--- src/rtl/paddle_ctrl_if.sv ---
// Paddle controller bus: keypad command and run-enable in, position and status out.
interface paddle_ctrl_if;
    logic [3:0] control;
    logic       enable;
    logic [7:0] paddle_x;
    logic       moving;
    logic       at_left;
    logic       at_right;
    logic       step_tick;

    modport master (
        output control, enable,
        input  paddle_x, moving, at_left, at_right, step_tick
    );

    modport slave (
        input  control, enable,
        output paddle_x, moving, at_left, at_right, step_tick
    );
endinterface

--- src/rtl/paddle_ctrl.sv ---
// Paddle position controller: debounced keypad command, IDLE/LEFT/RIGHT FSM, tick-paced clamped motion.
// Optional macro PADDLE_ACCEL_EN enables speed-2 acceleration to step 3 after 8 consecutive steps.
module paddle_ctrl #(
    parameter int unsigned FIELD_W  = 160,
    parameter int unsigned PADDLE_W = 32,
    parameter int unsigned TICK_DIV = 250000
) (
    input  logic         clock,
    input  logic         reset,
    paddle_ctrl_if.slave bus
);
    localparam int unsigned CW     = $clog2(TICK_DIV);
    localparam logic [7:0]  XMAX   = 8'(FIELD_W - PADDLE_W);
    localparam logic [7:0]  X_HOME = 8'((FIELD_W - PADDLE_W) / 2);

    typedef enum logic [1:0] {IDLE, LEFT, RIGHT} state_t;

    state_t        r_state, w_state_next;
    logic [3:0]    r_ctl_prev, r_cmd_q;
    logic [CW-1:0] r_cnt;
    logic [7:0]    r_x, w_x_next;
    logic [8:0]    w_sum;
    logic [1:0]    r_step, w_step_next;
    logic          w_spd2;
    logic          w_tick;
    logic          r_moving, r_at_left, r_at_right;
`ifdef PADDLE_ACCEL_EN
    logic [3:0]    r_run;
`endif

    assign w_tick = bus.enable && (r_cnt == CW'(TICK_DIV - 1));

    // FSM process 1: state register
    always_ff @(posedge clock) begin
        if (reset) r_state <= IDLE;
        else       r_state <= w_state_next;
    end

    // FSM process 2: next state and step size from the debounced command
    always_comb begin
        w_state_next = IDLE;
        w_spd2       = 1'b0;
        case (r_cmd_q)
            4'b0001: w_state_next = RIGHT;
            4'b0011: begin w_state_next = RIGHT; w_spd2 = 1'b1; end
            4'b0100: w_state_next = LEFT;
            4'b0110: begin w_state_next = LEFT;  w_spd2 = 1'b1; end
            default: w_state_next = IDLE;
        endcase
`ifdef PADDLE_ACCEL_EN
        w_step_next = !w_spd2 ? 2'd1 : ((r_run == 4'd8) ? 2'd3 : 2'd2);
`else
        w_step_next = w_spd2 ? 2'd2 : 2'd1;
`endif
    end

    // FSM process 3: position update, clamped at both edges
    always_comb begin
        w_sum    = {1'b0, r_x} + {7'b0, r_step};
        w_x_next = r_x;
        if (w_tick) begin
            case (r_state)
                LEFT:    w_x_next = (r_x < {6'b0, r_step}) ? '0 : r_x - {6'b0, r_step};
                RIGHT:   w_x_next = (w_sum > {1'b0, XMAX}) ? XMAX : w_sum[7:0];
                default: w_x_next = r_x;
            endcase
        end
    end

    always_ff @(posedge clock) begin
        if (reset) begin
            r_ctl_prev <= '1;
            r_cmd_q    <= '1;
            r_cnt      <= '0;
            r_x        <= X_HOME;
            r_step     <= 2'd1;
            r_moving   <= 1'b0;
            r_at_left  <= 1'b0;
            r_at_right <= 1'b0;
        end else begin
            r_ctl_prev <= bus.control;
            if (bus.control == r_ctl_prev) r_cmd_q <= bus.control;
            if (bus.enable) r_cnt <= w_tick ? '0 : r_cnt + CW'(1);
            r_x        <= w_x_next;
            r_step     <= w_step_next;
            r_moving   <= (w_state_next != IDLE);
            r_at_left  <= (w_x_next == 8'd0);
            r_at_right <= (w_x_next == XMAX);
        end
    end

`ifdef PADDLE_ACCEL_EN
    // Run length of uninterrupted speed-2 steps in one direction
    always_ff @(posedge clock) begin
        if (reset)
            r_run <= '0;
        else if (w_state_next == IDLE || w_state_next != r_state || !w_spd2)
            r_run <= '0;
        else if (w_tick && r_state != IDLE && r_step != 2'd1 && r_run != 4'd8)
            r_run <= r_run + 4'd1;
    end
`endif

    assign bus.paddle_x  = r_x;
    assign bus.moving    = r_moving;
    assign bus.at_left   = r_at_left;
    assign bus.at_right  = r_at_right;
    assign bus.step_tick = w_tick;
endmodule
--- src/flat_wrapper.sv ---
// flat-port wrapper written by rule: the top's interface ports become plain ports
module paddle_ctrl_flat 
#(
    parameter int unsigned FIELD_W  = 160,
    parameter int unsigned PADDLE_W = 32,
    parameter int unsigned TICK_DIV = 250000
)
  (clock, reset, bus_control, bus_enable, bus_paddle_x, bus_moving, bus_at_left, bus_at_right, bus_step_tick);
  paddle_ctrl_if bus_i ();
  input  logic clock;
  input  logic reset;
  input wire logic [$bits(bus_i.control)-1:0] bus_control;
  input wire logic [$bits(bus_i.enable)-1:0] bus_enable;
  output wire logic [$bits(bus_i.paddle_x)-1:0] bus_paddle_x;
  output wire logic [$bits(bus_i.moving)-1:0] bus_moving;
  output wire logic [$bits(bus_i.at_left)-1:0] bus_at_left;
  output wire logic [$bits(bus_i.at_right)-1:0] bus_at_right;
  output wire logic [$bits(bus_i.step_tick)-1:0] bus_step_tick;
  assign bus_i.control = bus_control;
  assign bus_i.enable = bus_enable;
  assign bus_paddle_x = bus_i.paddle_x;
  assign bus_moving = bus_i.moving;
  assign bus_at_left = bus_i.at_left;
  assign bus_at_right = bus_i.at_right;
  assign bus_step_tick = bus_i.step_tick;
  paddle_ctrl #(.FIELD_W(FIELD_W), .PADDLE_W(PADDLE_W), .TICK_DIV(TICK_DIV)) u_core (.clock(clock), .reset(reset), .bus(bus_i));
endmodule
--- config.mk ---
export PLATFORM = ihp-sg13g2
export DESIGN_NAME = paddle_ctrl_flat
export DESIGN_NICKNAME = d
export VERILOG_FILES = /design/src/rtl/paddle_ctrl_if.sv /design/src/rtl/paddle_ctrl.sv /design/src/flat_wrapper.sv
export SDC_FILE = /design/constraint.sdc
export NUM_CORES = 1
export LEC_CHECK = 0
export CAP_MARGIN = 25
export CORE_ASPECT_RATIO = 0.75
export CORE_MARGIN = 20
export CORE_UTILIZATION = 50
export CTS_CLUSTER_DIAMETER = 200
export CTS_CLUSTER_SIZE = 7
export DETAILED_ROUTE_END_ITERATION = 7
export DONT_BUFFER_PORTS = 1
export HOLD_SLACK_MARGIN = 0.15
export PLACE_DENSITY_LB_ADDON = 0.2
export SLEW_MARGIN = 40
export SYNTH_ARGS = -nofsm -noshare
export SYNTH_HDL_FRONTEND = slang
export SYNTH_SLANG_ARGS = --single-unit
export TNS_END_PERCENT = 10
--- constraint.sdc ---
create_clock -name clock -period 2.8 [get_ports clock]
set_clock_uncertainty 0.05 [all_clocks]
set_input_delay 0.56 -clock clock [delete_from_list [all_inputs] [get_ports clock]]
set_output_delay 0.56 -clock clock [all_outputs]
set_load 0.02 [all_outputs]
### After elaboration in Yosys (flattened, before gate mapping)

Index checks and enable logic that the tools add are counted.

| operators by class | value |
|---|---|
| $add $sub $neg | 3 |
| $lt $le $gt $ge | 2 |
| equal/unequal tests | 9 |
| multiplexer cells | 8 |
| reductions and logical operators | 6 |

Operators with widths:

| operator | count |
|---|---|
| 2-to-1 mux 8 bit | 3 |
| adder 18 x 1 -> 18 bit (second input constant) | 1 |
| == test 18 bit (second input constant) | 1 |
| 2-to-1 mux 18 bit | 1 |
| case mux 8 bit (2 select lines) | 1 |
| adder 8 x 2 -> 9 bit | 1 |
| > comparator 9 x 8 -> 1 bit (second input constant) | 1 |
| == test 4 x 3 -> 1 bit (second input constant) | 2 |
| == test 8 bit (second input constant) | 1 |
| zero test 8 bit | 1 |
| less-than comparator 8 x 2 -> 1 bit | 1 |
| subtractor 8 x 2 -> 8 bit | 1 |
| OR reduction 2 bit | 3 |
| == test 4 x 1 -> 1 bit (second input constant) | 1 |
| == test 4 x 2 -> 1 bit (second input constant) | 1 |
| == test 4 bit | 1 |
| case mux 2 bit (2 select lines) | 1 |
| == test 2 x 1 -> 1 bit (second input constant) | 1 |
| == test 2 bit (second input constant) | 1 |
| 2-to-1 mux 2 bit | 1 |
| nonzero test 2 bit | 1 |
| logical AND 1 bit | 1 |
| 2-to-1 mux 1 bit | 1 |

| word-level totals | value |
|---|---|
| register bits after elaboration | 41 |
| bits of input ports | 7 |
| output and inout bits | 12 |
| word-level logic and storage cells | 37 |

### Logic depth before layout (Yosys ltp)

Gate-level depths: netlist of the first run.

| logic depth | value |
|---|---|
| depth after elaboration | 6 |
| gate-level depth with buffers | 11 |
| depth with buffers taken out | 9 |

### Worst setup path before layout of the first run

OpenSTA, ideal clock, no wires.

| path | value |
|---|---|
| path type | input to register |
| start point | in bus_enable |
| end point | reg u_core.r_at_left (netlist: u_core.bus.at_left) |
| setup time | 140 ps |
| arrival time | 1,670 ps |
| data required time | 2,610 ps |
| slack | 941 ps |
| stages | 11 |
| buffers on the path | 2 |
| cells stage by stage | nand4_1 nor2_2 nand3_1 buf_2 inv_2 buf_8 o21ai_1 o21ai_1 and4_1 nand3b_1 nor4_1 |

| on the way | value |
|---|---|
| longest elaborated chain between the ends | 3 |

RTL lines:

| item | RTL line | source |
|---|---|---|
| from (decl) | flat_wrapper.sv:13 | `input wire logic [$bits(bus_i.enable)-1:0] bus_enable;` |
| logical AND 1 bit | paddle_ctrl.sv:31 | `assign w_tick = bus.enable && (r_cnt == CW'(TICK_DIV - 1));` |
| via bus_step_tick | flat_wrapper.sv:18 | `output wire logic [$bits(bus_i.step_tick)-1:0] bus_step_tick;` |
| 2-to-1 mux 8 bit | paddle_ctrl.sv:61 | `if (w_tick) begin` |
| zero test 8 bit | paddle_ctrl.sv:87 | `r_at_left <= (w_x_next == 8'd0);` |
| to (signal assigned) | paddle_ctrl.sv:87 |  |
| to (decl) | paddle_ctrl.sv:26 | `logic r_moving, r_at_left, r_at_right;` |

The timed path passes the listed nets, and every way through them passes these cells.
A chain may end at the register's enable or synchronous reset.

### Worst setup path after layout of the first run

| path | value |
|---|---|
| start point | in bus_enable |
| end point | out bus_step_tick |

| on the way | value |
|---|---|
| longest elaborated chain between the ends | 1 |

RTL lines:

| item | RTL line |
|---|---|
| logical AND 1 bit | paddle_ctrl.sv:31 |
| to (decl) | flat_wrapper.sv:18 |

No other way between the ends.

==> out/qor.txt, run 1 <==
result of the run: finished, final reports clean
critical path's slowest cell: sg13g2_nand3_1
Routed wire per std cell: 20.9 um
cell area after synthesis: 4300 um^2
CTS tree: built
Clock Path Buffers: 2
capture point of the worst reg-to-reg path: u_core.bus.paddle_x[3]$_SDFF_PP0_
required time at the worst-slack endpoint: 2.19 ns
chain of cells forming the critical path: nand4_1, nor2_2, nand3_1, inv_2, buf_1
Port-buffer cells: 0
layout cell share with drive strength beyond 1: 3.90%
remaining antenna violation count: 0
type of the setup path with the least slack: in -> out
startpoint class of the critical path: primary input
global-route wire length before repair: 11.4 mm
hold path startpoint: u_core.r_cmd_q[1]$_SDFFE_PP1P_
row cnt: 20
Global Route Usage Sum: 5.62%
setup violators final: 0
Maximum Capacitance Violations: 0
Post-Place Setup Slack: 0.539 ns
CTS H-tree depth: 3
# Taps: 0
setup bufs post-CTS: 0
DIE WIDTH: 147 um
clock network power share: 24.3%
fin area: 4720 um^2
Warnings, synthesis: 1
crit path max fanout: 8
shortest clock period the worst path allows after layout: 2.19 ns
placeable core region: 8060 um^2
Leakage: 218 nW
final number of hold-violating endpoints: 0
setup_tns: 0 ns
clock latency at the later pin of the worst-skew pair: 0.23 ns
Final Non-Filler Cells: 333
ratio of total power to cell area: 227 nW/um^2
count of routing violations after the opening detailed-route iteration: 75
number of stages on the worst setup path: 5
synthesis-to-layout area growth: 9.70%
maximum cell stage delay along the critical path: 0.31 ns
number of antenna violations at the first check in global routing: 0
depth of the worst hold-timing path: 2
internal cell power: 0.918 mW
boundary pin count: 19
flop2flop setup slack: 0.72 ns
remaining global-route overflow: 0
Avg Inst Size Synth: 15.4 um^2
class of the tightest hold or removal check: reg -> reg
master cell of the clock root buffer: sg13g2_buf_4
Num Clock Sinks: 41
wire length after detailed routing: 6.96 mm
die outline height: 120 um
switching part of the total power: 14.3%
Period Utilization, post-route: 78.1%
Tightest Pin Transition: 0.395 ns
DRC violation count after routing: 0
Peak Freq: 458 MHz
half-perimeter wire length after detailed placement: 5.26 mm
RSZ-0062 raised after global routing: no
fill count: 463
maximum number of pins on one net before global-route repair: 25
capturing element type of the critical path: primary output
via count: 1,912
Final Max Tran Viols: 0
relative slew slack: 84.2%
detailed-router iteration count before antenna repair: 4
total of flip-flops plus latches after synthesis: 41
worst reg2reg startpoint: u_core.bus.paddle_x[0]$_SDFF_PP0_
vias in the first global route: 1,999
Worst Reg-to-Reg Cells: 9
Vias per Instance: 5.74
number of hold buffers added after cts: 0
part of the power in registers: 73.6%
library cells used by synthesis: 31
clock-pin slew reported for the worst setup and hold paths after clock tree synthesis: 0.04 ns
number of max-fanout violations in the final report: 0
Cells after Synth: 279
switching power summed over all nets: 0.153 mW
gpl congestion: 0.474
post-place instance area: 4550 um^2
share of synthesized area occupied by flip-flops and latches: 46.7%
cell type group with the largest total delay on the critical path: simple AND/OR/NAND/NOR gates
top library cells by usage in the layout, fill and taps aside: 41 x sg13g2_dfrbpq_1, 41 x sg13g2_tiehi, 31 x sg13g2_nor2_1, 24 x sg13g2_nand2_1, 19 x sg13g2_o21ai_1
Max VDD drop: 1520 uV
Starting Density: 53.4%
worst hold endpoint: u_core.r_step[1]$_SDFF_PP0_
slack of the critical path: 0.614 ns
full die area: 17,700 um^2
CTS Buf Count: 9
Data arrival, critical path: 1.58 ns
part of the power in combinational logic: 2.0%
Resized Gates After CTS: 0
Total Nets Final: 335
worst path buffer plus inverter count: 2
# diodes: 0
placed insts: 317
## power groups by stage
stage	sequential [mW]	combinational, mW	clock (mW)
final	0.789	0.0216	0.261
after global placement	0.798	0.0206	0
after floorplan	0.797	0.0208	0
after detailed placement	0.799	0.0208	0
after global routing	0.788	0.0254	0.289
after CTS	0.789	0.0210	0.269
## how the worst max path moves through the flow
stage,slack [ns],from,end
6_report,0.61,bus_enable,bus_step_tick
2_1_floorplan,0.94,bus_enable,u_core.bus.at_left$_SDFF_PP0_
3_5_place_dp,0.54,bus_enable,u_core.bus.at_right$_SDFF_PP0_
5_1_grt,0.50,bus_enable,bus_step_tick
4_1_cts,0.62,bus_enable,bus_step_tick
3_3_place_gp,0.63,bus_enable,u_core.bus.at_right$_SDFF_PP0_
## flip-flops by register name, summed over array words and instances (netlist names)
name,flops
u_core.bus.moving,1
u_core.bus.at_left,1
u_core.bus.at_right,1
u_core.bus.paddle_x,8
u_core.r_cnt,18
u_core.r_step,2
u_core.r_cmd_q,4
u_core.r_state,2
u_core.r_ctl_prev,4
## synth_stat cells, drive strengths merged
cell    instances  area [um^2]
nand2          25          185
a21o            4         50.8
inv            10         56.2
a22oi           3         32.5
nand4           3         32.7
nand3          15          136
nor2           33          247
nor4           11          120
a21oi          15          136
xnor2          10          145
nand3b          2         25.4
nor3           10         90.7
nor2b           7         63.5
and2           10         90.7
and4            3         43.5
and3            8          102
a221oi          3         43.5
o21ai          19          172
mux2            1         18.1
dfrbpq         41         2010
nand2b         10         90.7
or4             1         14.5
tiehi           1         7.26
or2             9         81.6
xor2           14          203
buf            11          107
## layout make-up
| cell class | instances | area (um^2) | area share [%] |
|---|---|---|---|
| clock buffer | 9 | 131 | 2.77 |
| clock inverter | 7 | 38.1 | 0.807 |
| inverter | 10 | 56.2 | 1.19 |
| multi-input combinational | 216 | 2120 | 45.0 |
| sequential | 41 | 2010 | 42.5 |
| tie | 41 | 298 | 6.30 |
| timing repair buffer | 9 | 65.3 | 1.38 |
## through the flow
step	util [%]	total power, mW	hold slack [ns]
CTS	58.6	1.08	0.236
detailed placement	56.5	0.819	0.225
floorplan	-	0.818	0.202
global placement	56.5	0.819	0.220
finish	58.6	1.07	0.233
global route	58.6	1.10	0.247
## tightest hold or removal path, delay by kind of cell, from the launching register on
| family | cells | cell delay, ns |
|---|---|---|
| flip-flops | 1 | 0.18 |
| AND/OR/NAND/NOR | 1 | 0.04 |
| buffers and inverters | 1 | 0.03 |
## routing by layer
metal	wire [um]	track usage [%]
Metal5	0	0
Metal4	79	0
Metal3	3280	9.49
Metal2	3600	13.5
## logic make-up (layout without fill, tap and decap cells)
logic type | count (synthesis) | count (layout) | synth area share [%]
multiplexers | 1 | 1 | 0.422
other | 1 | 41 | 0.169
XOR/XNOR | 24 | 24 | 8.09
flip-flops | 41 | 41 | 46.7
AND/OR/NAND/NOR | 147 | 147 | 30.7
buffers and inverters | 21 | 35 | 3.79
AO/OA/AOI/OAI | 44 | 44 | 10.1
Power figures use the tool's default switching activity.
==> inputs of run 2 (changes only) <==
clock period = 1.8 ns   (was 2.8 ns; I/O delays follow)
==> out/qor.txt, run 2 (synthesis results as in run 1) <==
result of the run: finished, final reports clean
ratio of total power to cell area: 338 nW/um^2
count of routing violations after the opening detailed-route iteration: 107
post-place instance area: 4670 um^2
most common library cell in the layout ignoring fill and taps: sg13g2_tiehi
master cell of the clock root buffer: sg13g2_buf_4
full die area: 17,700 um^2
Port-buffer cells: 0
# Taps: 0
die outline height: 120 um
DR WL Metal4: 291 um
clock latency at the later pin of the worst-skew pair: 0.23 ns
# diodes: 0
boundary pin count: 19
vias in the first global route: 2,098
clock-pin slew reported for the worst setup and hold paths after clock tree synthesis: 0.04 ns
via count: 2,082
wire length on Metal3: 3.66 mm
Routed wire per std cell: 21.2 um
wire length on Metal2: 3.67 mm
Top reg by flops: u_core.r_cnt
Max VDD drop: 4300 uV
remaining global-route overflow: 0
share of the core filled with cells in the final layout: 61.7%
Data arrival, critical path: 1.76 ns
top library cells by usage in the layout, fill and taps aside: 41 x sg13g2_tiehi, 40 x sg13g2_dfrbpq_1, 31 x sg13g2_nor2_1, 31 x sg13g2_buf_1, 23 x sg13g2_nand2_1
Period Utilization, post-route: 95.8%
capturing element type of the critical path: flip-flop
Final Max Tran Viols: 0
critical path's slowest cell: sg13g2_dfrbpq_1
Starting Density: 53.4%
detailed-router iteration count before antenna repair: 4
row cnt: 20
Total Nets Final: 362
final number of hold-violating endpoints: 0
shortest clock period the worst path allows after layout: 1.72 ns
class of the tightest hold or removal check: in -> reg
overall power of the completed layout: 1.68 mW
DIE WIDTH: 147 um
fin area: 4970 um^2
DRC violation count after routing: 0
layout cell share with drive strength beyond 1: 5.83%
wire length after detailed routing: 7.62 mm
required time at the worst-slack endpoint: 1.84 ns
number of max-fanout violations in the final report: 0
setup violators final: 0
Final Non-Filler Cells: 360
CTS tree: built
maximum cell stage delay along the critical path: 0.24 ns
Post-Place Setup Slack: 0.00101 ns
Leakage: 206 nW
CTS Buf Count: 9
flip-flop count of the largest register, all copies and words added: 18
Global Route Usage Sum: 6.03%
setup_tns: 0 ns
slack of the critical path: 0.0761 ns
synthesis-to-layout area growth: 15.5%
maximum number of pins on one net before global-route repair: 18
gpl congestion: 0.472
Clock Path Buffers: 2
global-route wire length before repair: 12.1 mm
half-perimeter wire length after detailed placement: 5.56 mm
Vias per Instance: 5.78
remaining antenna violation count: 0
crit path max fanout: 6
worst path buffer plus inverter count: 1
Peak Freq: 580 MHz
type of the setup path with the least slack: reg -> reg
Fin Hold WS: 0.188 ns
Tightest Pin Transition: 0.252 ns
number of antenna violations at the first check in global routing: 0
Maximum Capacitance Violations: 0
CTS H-tree depth: 3
placeable core region: 8060 um^2
relative slew slack: 89.9%
startpoint class of the critical path: flip-flop
placed insts: 333
Num Clock Sinks: 41
cell type group with the largest total delay on the critical path: simple AND/OR/NAND/NOR gates
chain of cells forming the critical path: nor2b_2, o21ai_1, buf_1, nor4_1, o21ai_1, a22oi_1, and4_1, nand3b_1, nor4_1
==> run 2: changes by cell type in the layout (fill, tap and decap cells not counted), sizes merged <==
cell	previous run	this run
dlygate4sd3	0	2
buf	18	43
==> run 2: layer usage <==
metal / part of all wire, % / vias up / GRT usage, %
Metal2: 48 / 927 / 13.9
Metal1: - / 1104 / -
Metal4: 3.8 / 0 / 0
Metal5: 0 / - / 0
Metal3: 48 / 51 / 10.6
==> run 2: worst paths after layout <==
check / cells after the start / to / startpoint / slack (ns)
setup / recovery: 9 / u_core.bus.at_left$_SDFF_PP0_ / u_core.r_step[1]$_SDFF_PP0_ / 0.08
hold / removal: 1 / u_core.r_ctl_prev[2]$_SDFF_PP1_ / reset / 0.19
setup reg to reg: 9 / u_core.bus.at_left$_SDFF_PP0_ / u_core.r_step[1]$_SDFF_PP0_ / 0.08
hold reg to reg: 2 / u_core.r_step[1]$_SDFF_PP0_ / u_core.r_cmd_q[1]$_SDFFE_PP1P_ / 0.24
==> run 2: final cells by class <==
type	instances	area (um^2)
timing repair buffer	36	285
multi-input combinational	216	2150
inverter	10	56.2
tie	41	298
clock buffer	9	131
clock inverter	7	38.1
sequential	41	2010
fill	448	3080
==> run 2: what timing repair did <==
item	in CTS	in global routing
hold buffers	2	0
resized for setup	0	5
endpoints found under the hold margin	17	0
endpoints found under the setup margin	0	3
setup buffers	0	7
==> run 2: report_power, final <==
group / switching (mW) / total, mW / internal [mW]
Combinational: 0.0258 / 0.0413 / 0.0154
Sequential: 0.00651 / 1.23 / 1.22
Clock: 0.216 / 0.411 / 0.195
Total: 0.248 / 1.68 / 1.43
